`config.mk`:
```
export PLATFORM = ihp-sg13g2
export DESIGN_NAME = spmv_network_inject
export DESIGN_NICKNAME = d
export VERILOG_FILES = /design/src/rtl/spmv_pkg.sv /design/src/rtl/spmv_pair_sort.sv /design/src/rtl/spmv_network_inject.sv
export SDC_FILE = /design/constraint.sdc
export NUM_CORES = 1
export LEC_CHECK = 0
export BUFFER_PORTS_ARGS = -buffer_cell sg13g2_buf_1
export CAP_MARGIN = 5
export CORE_ASPECT_RATIO = 1.4
export CORE_MARGIN = 24
export CORE_UTILIZATION = 25
export CTS_BUF_LIST = sg13g2_buf_8
export DETAILED_ROUTE_END_ITERATION = 10
export SLEW_MARGIN = 5
export SYNTH_ARGS = -nofsm -noshare
export SYNTH_HDL_FRONTEND = slang
export SYNTH_SLANG_ARGS = --single-unit
```
`constraint.sdc`:
```
create_clock -name clk -period 2.8 [get_ports clk]
set_clock_uncertainty 0.2 [all_clocks]
set_input_delay 0.56 -clock clk [delete_from_list [all_inputs] [get_ports clk]]
set_output_delay 0.56 -clock clk [all_outputs]
set_load 0.005 [all_outputs]
```
`src/rtl/spmv_pkg.sv`:
```
// Shared types and constants for the SpMV reduction network.
// Element struct, pad id and ingress FSM states.
package spmv_pkg;

  localparam int DEF_IN_WIDTH = 59;
  localparam int DEF_ID_WIDTH = 13;

  // Reserved id for pad elements; all-ones so it always sorts last.
  localparam logic [DEF_ID_WIDTH-1:0] DEF_PAD_ID = {DEF_ID_WIDTH{1'b1}};

  typedef struct packed {
    logic [DEF_ID_WIDTH-1:0] id;
    logic [DEF_IN_WIDTH-1:0] val;
  } elem_t;

  typedef enum logic {
    EMPTY = 1'b0,
    HALF  = 1'b1
  } state_e;

endpackage

```
`src/rtl/spmv_pair_sort.sv`:
```
// Combinational two-element compare/swap on id (unsigned).
// Equal ids keep arrival order: the first element stays on the low side.
module spmv_pair_sort #(
  parameter int ID_W  = 13,
  parameter int VAL_W = 59
) (
  input  logic [ID_W-1:0]  i_first_id,
  input  logic [VAL_W-1:0] i_first_val,
  input  logic [ID_W-1:0]  i_second_id,
  input  logic [VAL_W-1:0] i_second_val,
  output logic [ID_W-1:0]  o_lo_id,
  output logic [VAL_W-1:0] o_lo_val,
  output logic [ID_W-1:0]  o_hi_id,
  output logic [VAL_W-1:0] o_hi_val
);

  logic w_swap;

  // Strict less-than so a tie never swaps.
  assign w_swap   = i_second_id < i_first_id;
  assign o_lo_id  = w_swap ? i_second_id  : i_first_id;
  assign o_lo_val = w_swap ? i_second_val : i_first_val;
  assign o_hi_id  = w_swap ? i_first_id   : i_second_id;
  assign o_hi_val = w_swap ? i_first_val  : i_second_val;

endmodule

```
`src/rtl/spmv_network_inject.sv`:
```
// Ingress stage of the SpMV reduction network: packs a single element stream
// into id-ordered (a,b) pairs, padding odd-length batches with a PAD_ID element.
module spmv_network_inject
  import spmv_pkg::*;
#(
  parameter int                   IN_WIDTH = DEF_IN_WIDTH,
  parameter int                   ID_WIDTH = DEF_ID_WIDTH,
  parameter logic [ID_WIDTH-1:0]  PAD_ID   = {ID_WIDTH{1'b1}}
) (
  input  logic                clk,
  input  logic                rst_n,
  input  logic [ID_WIDTH-1:0] s_id,
  input  logic [IN_WIDTH-1:0] s_val,
  input  logic                s_last,
  input  logic                s_valid,
  output logic                s_ready,
  output logic [ID_WIDTH-1:0] a_id,
  output logic [IN_WIDTH-1:0] a_val,
  output logic [ID_WIDTH-1:0] b_id,
  output logic [IN_WIDTH-1:0] b_val,
  output logic                out_valid,
  output logic                out_last,
  input  logic                out_ready,
  output logic                busy,
  output logic                err_pad_id,
  output state_e              dbg_state
);

  // Handshakes: a transfer happens on a rising clk edge where valid && ready;
  // the sender holds its fields stable while valid && !ready, and ready is
  // never derived from the sender's valid or data.

  state_e              r_state;
  state_e              w_next_state;
  logic [ID_WIDTH-1:0] r_hold_id;
  logic [IN_WIDTH-1:0] r_hold_val;
  logic [ID_WIDTH-1:0] r_a_id;
  logic [IN_WIDTH-1:0] r_a_val;
  logic [ID_WIDTH-1:0] r_b_id;
  logic [IN_WIDTH-1:0] r_b_val;
  logic                r_out_valid;
  logic                r_out_last;
  logic                r_err_pad_id;

  logic                w_slot_free;
  logic                w_accept;
  logic                w_load_pair;
  logic                w_store_hold;
  logic [ID_WIDTH-1:0] w_first_id;
  logic [IN_WIDTH-1:0] w_first_val;
  logic [ID_WIDTH-1:0] w_second_id;
  logic [IN_WIDTH-1:0] w_second_val;
  logic [ID_WIDTH-1:0] w_lo_id;
  logic [IN_WIDTH-1:0] w_lo_val;
  logic [ID_WIDTH-1:0] w_hi_id;
  logic [IN_WIDTH-1:0] w_hi_val;

  assign w_slot_free = !r_out_valid || out_ready;
  assign w_accept    = s_valid && w_slot_free;

  always_comb begin
    w_next_state = r_state;
    w_load_pair  = 1'b0;
    w_store_hold = 1'b0;
    case (r_state)
      EMPTY: begin
        if (w_accept) begin
          if (s_last) begin
            w_load_pair = 1'b1;
          end else begin
            w_store_hold = 1'b1;
            w_next_state = HALF;
          end
        end
      end
      HALF: begin
        if (w_accept) begin
          w_load_pair  = 1'b1;
          w_next_state = EMPTY;
        end
      end
      default: w_next_state = EMPTY;
    endcase
  end

  // In EMPTY the partner is the pad, which the sorter keeps on b.
  assign w_first_id   = (r_state == HALF) ? r_hold_id  : s_id;
  assign w_first_val  = (r_state == HALF) ? r_hold_val : s_val;
  assign w_second_id  = (r_state == HALF) ? s_id       : PAD_ID;
  assign w_second_val = (r_state == HALF) ? s_val      : '0;

  spmv_pair_sort #(
    .ID_W  (ID_WIDTH),
    .VAL_W (IN_WIDTH)
  ) u_pair_sort (
    .i_first_id   (w_first_id),
    .i_first_val  (w_first_val),
    .i_second_id  (w_second_id),
    .i_second_val (w_second_val),
    .o_lo_id      (w_lo_id),
    .o_lo_val     (w_lo_val),
    .o_hi_id      (w_hi_id),
    .o_hi_val     (w_hi_val)
  );

  always_ff @(posedge clk or negedge rst_n) begin
    if (!rst_n) begin
      r_state <= EMPTY;
    end else begin
      r_state <= w_next_state;
    end
  end

  always_ff @(posedge clk or negedge rst_n) begin
    if (!rst_n) begin
      r_hold_id  <= '0;
      r_hold_val <= '0;
    end else if (w_store_hold) begin
      r_hold_id  <= s_id;
      r_hold_val <= s_val;
    end
  end

  always_ff @(posedge clk or negedge rst_n) begin
    if (!rst_n) begin
      r_a_id      <= '0;
      r_a_val     <= '0;
      r_b_id      <= '0;
      r_b_val     <= '0;
      r_out_valid <= 1'b0;
      r_out_last  <= 1'b0;
    end else if (w_load_pair) begin
      r_a_id      <= w_lo_id;
      r_a_val     <= w_lo_val;
      r_b_id      <= w_hi_id;
      r_b_val     <= w_hi_val;
      r_out_valid <= 1'b1;
      r_out_last  <= s_last;
    end else if (out_ready) begin
      r_out_valid <= 1'b0;
    end
  end

  always_ff @(posedge clk or negedge rst_n) begin
    if (!rst_n) begin
      r_err_pad_id <= 1'b0;
    end else if (w_accept && (s_id == PAD_ID)) begin
      r_err_pad_id <= 1'b1;
    end
  end

  assign s_ready    = w_slot_free;
  assign a_id       = r_a_id;
  assign a_val      = r_a_val;
  assign b_id       = r_b_id;
  assign b_val      = r_b_val;
  assign out_valid  = r_out_valid;
  assign out_last   = r_out_last;
  assign busy       = (r_state == HALF) || r_out_valid;
  assign err_pad_id = r_err_pad_id;
  assign dbg_state  = r_state;

endmodule

```
==> results of run 1 <==
## report_power, final
group          internal, mW  switching, mW
Sequential             5.71          0.426
Combinational          1.40           1.02
Clock                 0.873          0.789
Total                  7.98           2.23
## cells by family (layout without fill, tap and decap cells)
logic type | after synthesis | in the layout | share of synthesized area (%)
buffers and inverters | 94 | 426 | 5.79
AND/OR/NAND/NOR | 122 | 122 | 5.61
AO/OA/AOI/OAI | 111 | 111 | 6.70
flip-flops | 220 | 220 | 56.2
multiplexers | 271 | 271 | 25.7
## path summary, 6_finish.rpt
path,end,slack [ns],cells past startpoint
worst max-delay path,a_val[57],0.56,10
worst min-delay path,err_pad_id,0.09,1
worst max register to register,a_val[57],0.68,9
worst min register to register,err_pad_id,0.09,1
max in group asynchronous,a_val[44],1.22,4
min in group asynchronous,a_val[18],0.50,1
## Yosys cell counts (all sizes together)
library cell,instances,area share (%)
mux2,271,26
dfrbpq,220,56
a21o,61,4.0
and2,60,2.8
buf,56,4.6
inv,38,1.1
o21ai,28,1.3
nand2,19,0.72
a22oi,16,0.91
nand2b,11,0.52
nor2b,11,0.56
nor2,10,0.38
a21oi,3,0.20
a221oi,3,0.23
nand4,3,0.17
nand3,2,0.095
nor3,2,0.095
nor4,2,0.11
or2,1,0.047
or4,1,0.076
## critical path, delay by kind of cell
family,cells,cell delay [ns]
buf+inv,3,0.52
simple gates,2,0.30
mux,2,0.34
compound gates,3,0.47
## layer usage
metal	track usage (%)	up-vias
Metal1	-	3706
Metal2	11.4	3355
Metal3	9.29	26
Metal4	0	0
Metal5	0	-
## metrics by stage
step	total power, mW	instances	cell area, um^2	utilization (%)	hold slack [ns]
detailed placement	8.66	1114	20900	27.6	0.0759
floorplan	7.79	818	19200	-	0.0702
CTS	10.3	1150	21700	28.6	0.0925
global placement	8.62	1114	20900	27.6	0.0765
global route	10.7	1150	21700	28.6	0.103
finish	10.2	1150	21700	28.6	0.0921
## final cells by class
class                           count  area (um^2)
Multi-Input combinational cell    504         7280
Inverter                           38          220
Clock buffer                       33          778
Sequential cell                   220        10800
Timing Repair Buffer              352         2670
Clock inverter                      3         18.1
Fill cell                        4998        54200
## registers in the layout, summed over array words and instances, names as in the netlist
signal,flops
err_pad_id,1
b_val,59
a_id,13
r_hold_val,59
r_hold_id,13
a_val,59
out_last,1
out_valid,1
b_id,13
dbg_state,1
==> impl_metrics.yaml, run 1 <==
outcome:
  outcome: "finished clean"
sta:
  min_period_ns: 2.24
  fin_ws_ns: 0.563
  finalSetupViolCount: 0
  slew_headroom_pct: 86.9
  fin_crit_sh_pct: 79.9
  tightest_slew_ns: 0.329
  rsz0062_at_grt: "false"
  max_freq_mhz: 447
  drv_fanout: 0
  final_max_slew_viol_count: 0
  fin_tns_setup_ns: 0
  hold_viol_final: 0
layout:
  nNetsFinal: 1226
  final_cell_mix: "329 x buf_1, 271 x mux2_1, 220 x dfrbpq_1, 61 x a21o_1, 60 x and2_1"
  layout.cells.most_common: "buf_1"
  syn_to_final_growth_pct: 13.5
  drive_gt1_share_pct: 5.39
  antenna_cells: 0
yosys:
  synth_nets: 895
  synth_warnings: 1
  synth-seq-area-share_pct: 56.2
  syn_avg_cell_area_um2: 23.4
  synth.distinct_cells: 27
  synth_area_um2: 19200
  synthesis.instances: 818
  synth_seq_cells: 220
routing:
  drc_errors: 0
  wl_per_cell_um: 36.6
  postRouteAntennaNets: 0
  drt_iter0_markers: 297
  firstDrtPassIters: 4
  dr_wl_metal4_um: 97
  metal2Wirelength_um: 20500
  routed_wl_um: 42000
  top_layer: "Metal4"
  vias: 7087
  via_per_inst: 6.16
  wl_metal3_um: 21500
clocking:
  cts_max_path_buffers: 3
  clk_pin_slew_worst_paths_ns: 0.03
  cts_hold_buf: 0
  cts_buffers: 33
  clkLatencyLatePin_ns: 0.28
  root_buffer: "buf_8"
  cts-resized-gates: 0
  cts_setup_buffers: 0
  htreeDepth: 2
  cts_tree: "built"
  cts_num_sinks: 220
floorplan:
  core_um2: 76000
  pin_count: 227
  initial_utilization_pct: 25.2
  design.die.area_um2: 106000
  core.rowCount: 86
  n_tap_cell: 0
  die_h_um: 376
  die_w_um: 282
global_routing:
  grt_pass1_vias: 7992
  grt_max_degree: 9
  antenna_found_initial: 0
  grt_pass1_wl_um: 62300
  track_usage_pct: 5.13
  grt-ovfl-total: 0
worst_setup_path:
  arrival_ns: 2.19
  cpPeakStageDelay_ns: 0.31
  startpoint_type: "input pin"
  cp.required_ns: 2.75
  critPathSlowestCell: "a221oi_1"
  cpMostUsedCell: "buf_1"
  critPathCaptureType: "flip-flop"
  path_class: "in -> reg"
  r2r-start: "dbg_state"
  cp-startpoint: "s_id[4]"
  crit_chain: "buf_1 > nor2b_1 > or4_1 > a21oi_2 > o21ai_1 > a221oi_1 > buf_1 > buf_1 > mux2_1 > mux2_1"
  worstPathMaxFanout: 7
placed_design:
  gp_congestion: 0.550
  io_buffers: 226
  place_ws_ns: 0.239
  dp_hpwl_um: 33100
flow_run:
  maxCapViolCount: 0
power_and_ir_drop:
  cellLeakagePower_nw: 3510
  power.density_nw_per_um2: 470
  peakVddDrop_mv: 3.33
hold_path:
  hp-start: "err_pad_id"
  holdCritPathClass: "reg -> reg"
(Power assumes the default switching activity.)
==> run 2: changes to the inputs <==
==> constraint.sdc (replaced) <==
create_clock -name clk -period 2.1 [get_ports clk]
set_clock_uncertainty 0.2 [all_clocks]
set_input_delay 0.42 -clock clk [delete_from_list [all_inputs] [get_ports clk]]
set_output_delay 0.42 -clock clk [all_outputs]
set_load 0.005 [all_outputs]
==> impl_metrics.yaml, run 2 (synthesized netlist as in run 1, its figures left out) <==
power_and_ir_drop:
  cellLeakagePower_nw: 3490
  power.density_nw_per_um2: 620
  peakVddDrop_mv: 5.55
floorplan:
  n_tap_cell: 0
  core.rowCount: 86
  pin_count: 227
  die_h_um: 376
  initial_utilization_pct: 25.2
  design.die.area_um2: 106000
  core_um2: 76000
  die_w_um: 282
routing:
  drc_errors: 0
  via_per_inst: 6.07
  drt_iter0_markers: 202
  firstDrtPassIters: 4
  wl_per_cell_um: 35.5
  postRouteAntennaNets: 0
  routed_wl_um: 42100
  vias: 7185
worst_setup_path:
  cpPeakStageDelay_ns: 0.28
  reg2reg_slack_ns: 0.19
  crit_chain: "inv_8 > or4_1 > a21oi_2 > o21ai_1 > a221oi_1 > buf_8 > buf_16 > buf_2 > mux2_1 > mux2_1"
  startpoint_type: "flip-flop"
  arrival_ns: 1.87
  r2r-start: "dbg_state"
  path_class: "reg -> reg"
  r2r_end: "a_id[0]"
  worstPathMaxFanout: 8
  critPathCaptureType: "flip-flop"
  path_buf_inv: 4
  critPathSlowestCell: "dfrbpq_1"
  worstRegToRegCells: 10
  path_delay_family: "buffers and inverters"
  cp.required_ns: 2.06
  cpMostUsedCell: "mux2_1"
clocking:
  cts_max_path_buffers: 3
  cts_num_sinks: 220
  clk_pin_slew_worst_paths_ns: 0.03
  cts_hold_buf: 0
  cts_buffers: 33
  clkLatencyLatePin_ns: 0.28
  root_buffer: "buf_8"
  cts-resized-gates: 0
  cts_tree: "built"
  htreeDepth: 2
  cts_setup_buffers: 0
layout:
  drive_gt1_share_pct: 7.95
  syn_to_final_growth_pct: 17.4
  final_cell_mix: "331 x buf_1, 271 x mux2_1, 220 x dfrbpq_1, 61 x a21o_1"
  antenna_cells: 0
  fillers: 4935
  layout.cells.most_common: "buf_1"
  nNetsFinal: 1260
  final_core_util_pct: 29.6
sta:
  hold_ws_ns: 0.0984
  rsz0062_at_grt: "false"
  drv_fanout: 0
  min_period_ns: 1.91
  finalSetupViolCount: 0
  hold_viol_final: 0
  slew_headroom_pct: 89.8
  tightest_slew_ns: 0.256
  max_freq_mhz: 524
  fin_crit_sh_pct: 90.9
  final_max_slew_viol_count: 0
placed_design:
  gp_congestion: 0.556
  io_buffers: 226
  dp_hpwl_um: 33600
global_routing:
  grt_pass1_vias: 8165
  antenna_found_initial: 0
  track_usage_pct: 5.17
  grt_pass1_wl_um: 63100
  grt-ovfl-total: 0
  grt_max_degree: 9
hold_path:
  hp-start: "b_id[7]"
  min_path_cells: 2
  holdCritPathClass: "reg -> reg"
  hold_end: "b_id[7]"
flow_run:
  maxCapViolCount: 0
outcome:
  outcome: "finished clean"
==> run 2: cell types whose count changed in the layout (fill, tap and decap cells not counted), sizes merged <==
| cell | change |
|---|---|
| inv | -2 |
| buf | +35 |
==> run 2: cell type report <==
| type | instances | area [um^2] | share of cell area, % |
|---|---|---|---|
| flip-flops and latches | 220 | 10800 | 47.9 |
| inverters | 38 | 220 | 0.976 |
| clock inverters | 1 | 5.44 | 0.0242 |
| clock buffers | 34 | 802 | 3.57 |
| repair buffers | 386 | 3410 | 15.2 |
| multi-input cells | 504 | 7280 | 32.4 |
==> run 2: worst reg2reg max path, stage delays in order, from the launching register on <==
cell and delay, ns:
dfrbpq_1 0.28, inv_8 0.06, or4_1 0.22, a21oi_2 0.06, o21ai_1 0.10, a221oi_1 0.23, buf_8 0.16, buf_16 0.09
buf_2 0.10, mux2_1 0.17, mux2_1 0.11
==> run 2: routing by layer <==
metal | up-vias | global-route usage [%] | wire [um]
Metal5 | - | 0 | 2
Metal4 | 2 | 0.0479 | 498
Metal3 | 66 | 9.34 | 21500
Metal2 | 3350 | 11.4 | 20000
Metal1 | 3767 | - | -
==> run 2: where the power goes <==
group	total, mW	switching (mW)	internal, mW
Clock	2.22	1.02	1.19
Sequential	8.20	0.588	7.61
Combinational	3.52	1.39	2.13
==> run 2: worst max-delay path by stage <==
stage | startpoint | endpoint | slack [ns] | depth (start not counted)
4_1_cts | dbg_state | b_val[41] | 0.15 | 11
2_1_floorplan | s_id[4] | a_id[1] | 0.27 | 9
5_1_grt | dbg_state | b_val[34] | 0.05 | 11
3_5_place_dp | s_id[7] | b_val[41] | -0.06 | 11
6_report | dbg_state | a_id[0] | 0.19 | 10
3_3_place_gp | s_id[4] | b_val[37] | -0.03 | 12
==> run 2: through the flow <==
stage | total power [mW] | setup WS, ns | setup TNS [ns] | std cells | cell area, um^2
global placement | 11.8 | -0.0334 | -0.491 | 1147 | 21700
CTS | 14.1 | 0.153 | 0 | 1183 | 22500
finish | 13.9 | 0.191 | 0 | 1183 | 22500
detailed placement | 11.9 | -0.0558 | -1.06 | 1148 | 21700
global route | 14.6 | 0.0508 | 0 | 1183 | 22500
floorplan | 10.4 | 0.268 | 0 | 818 | 19200
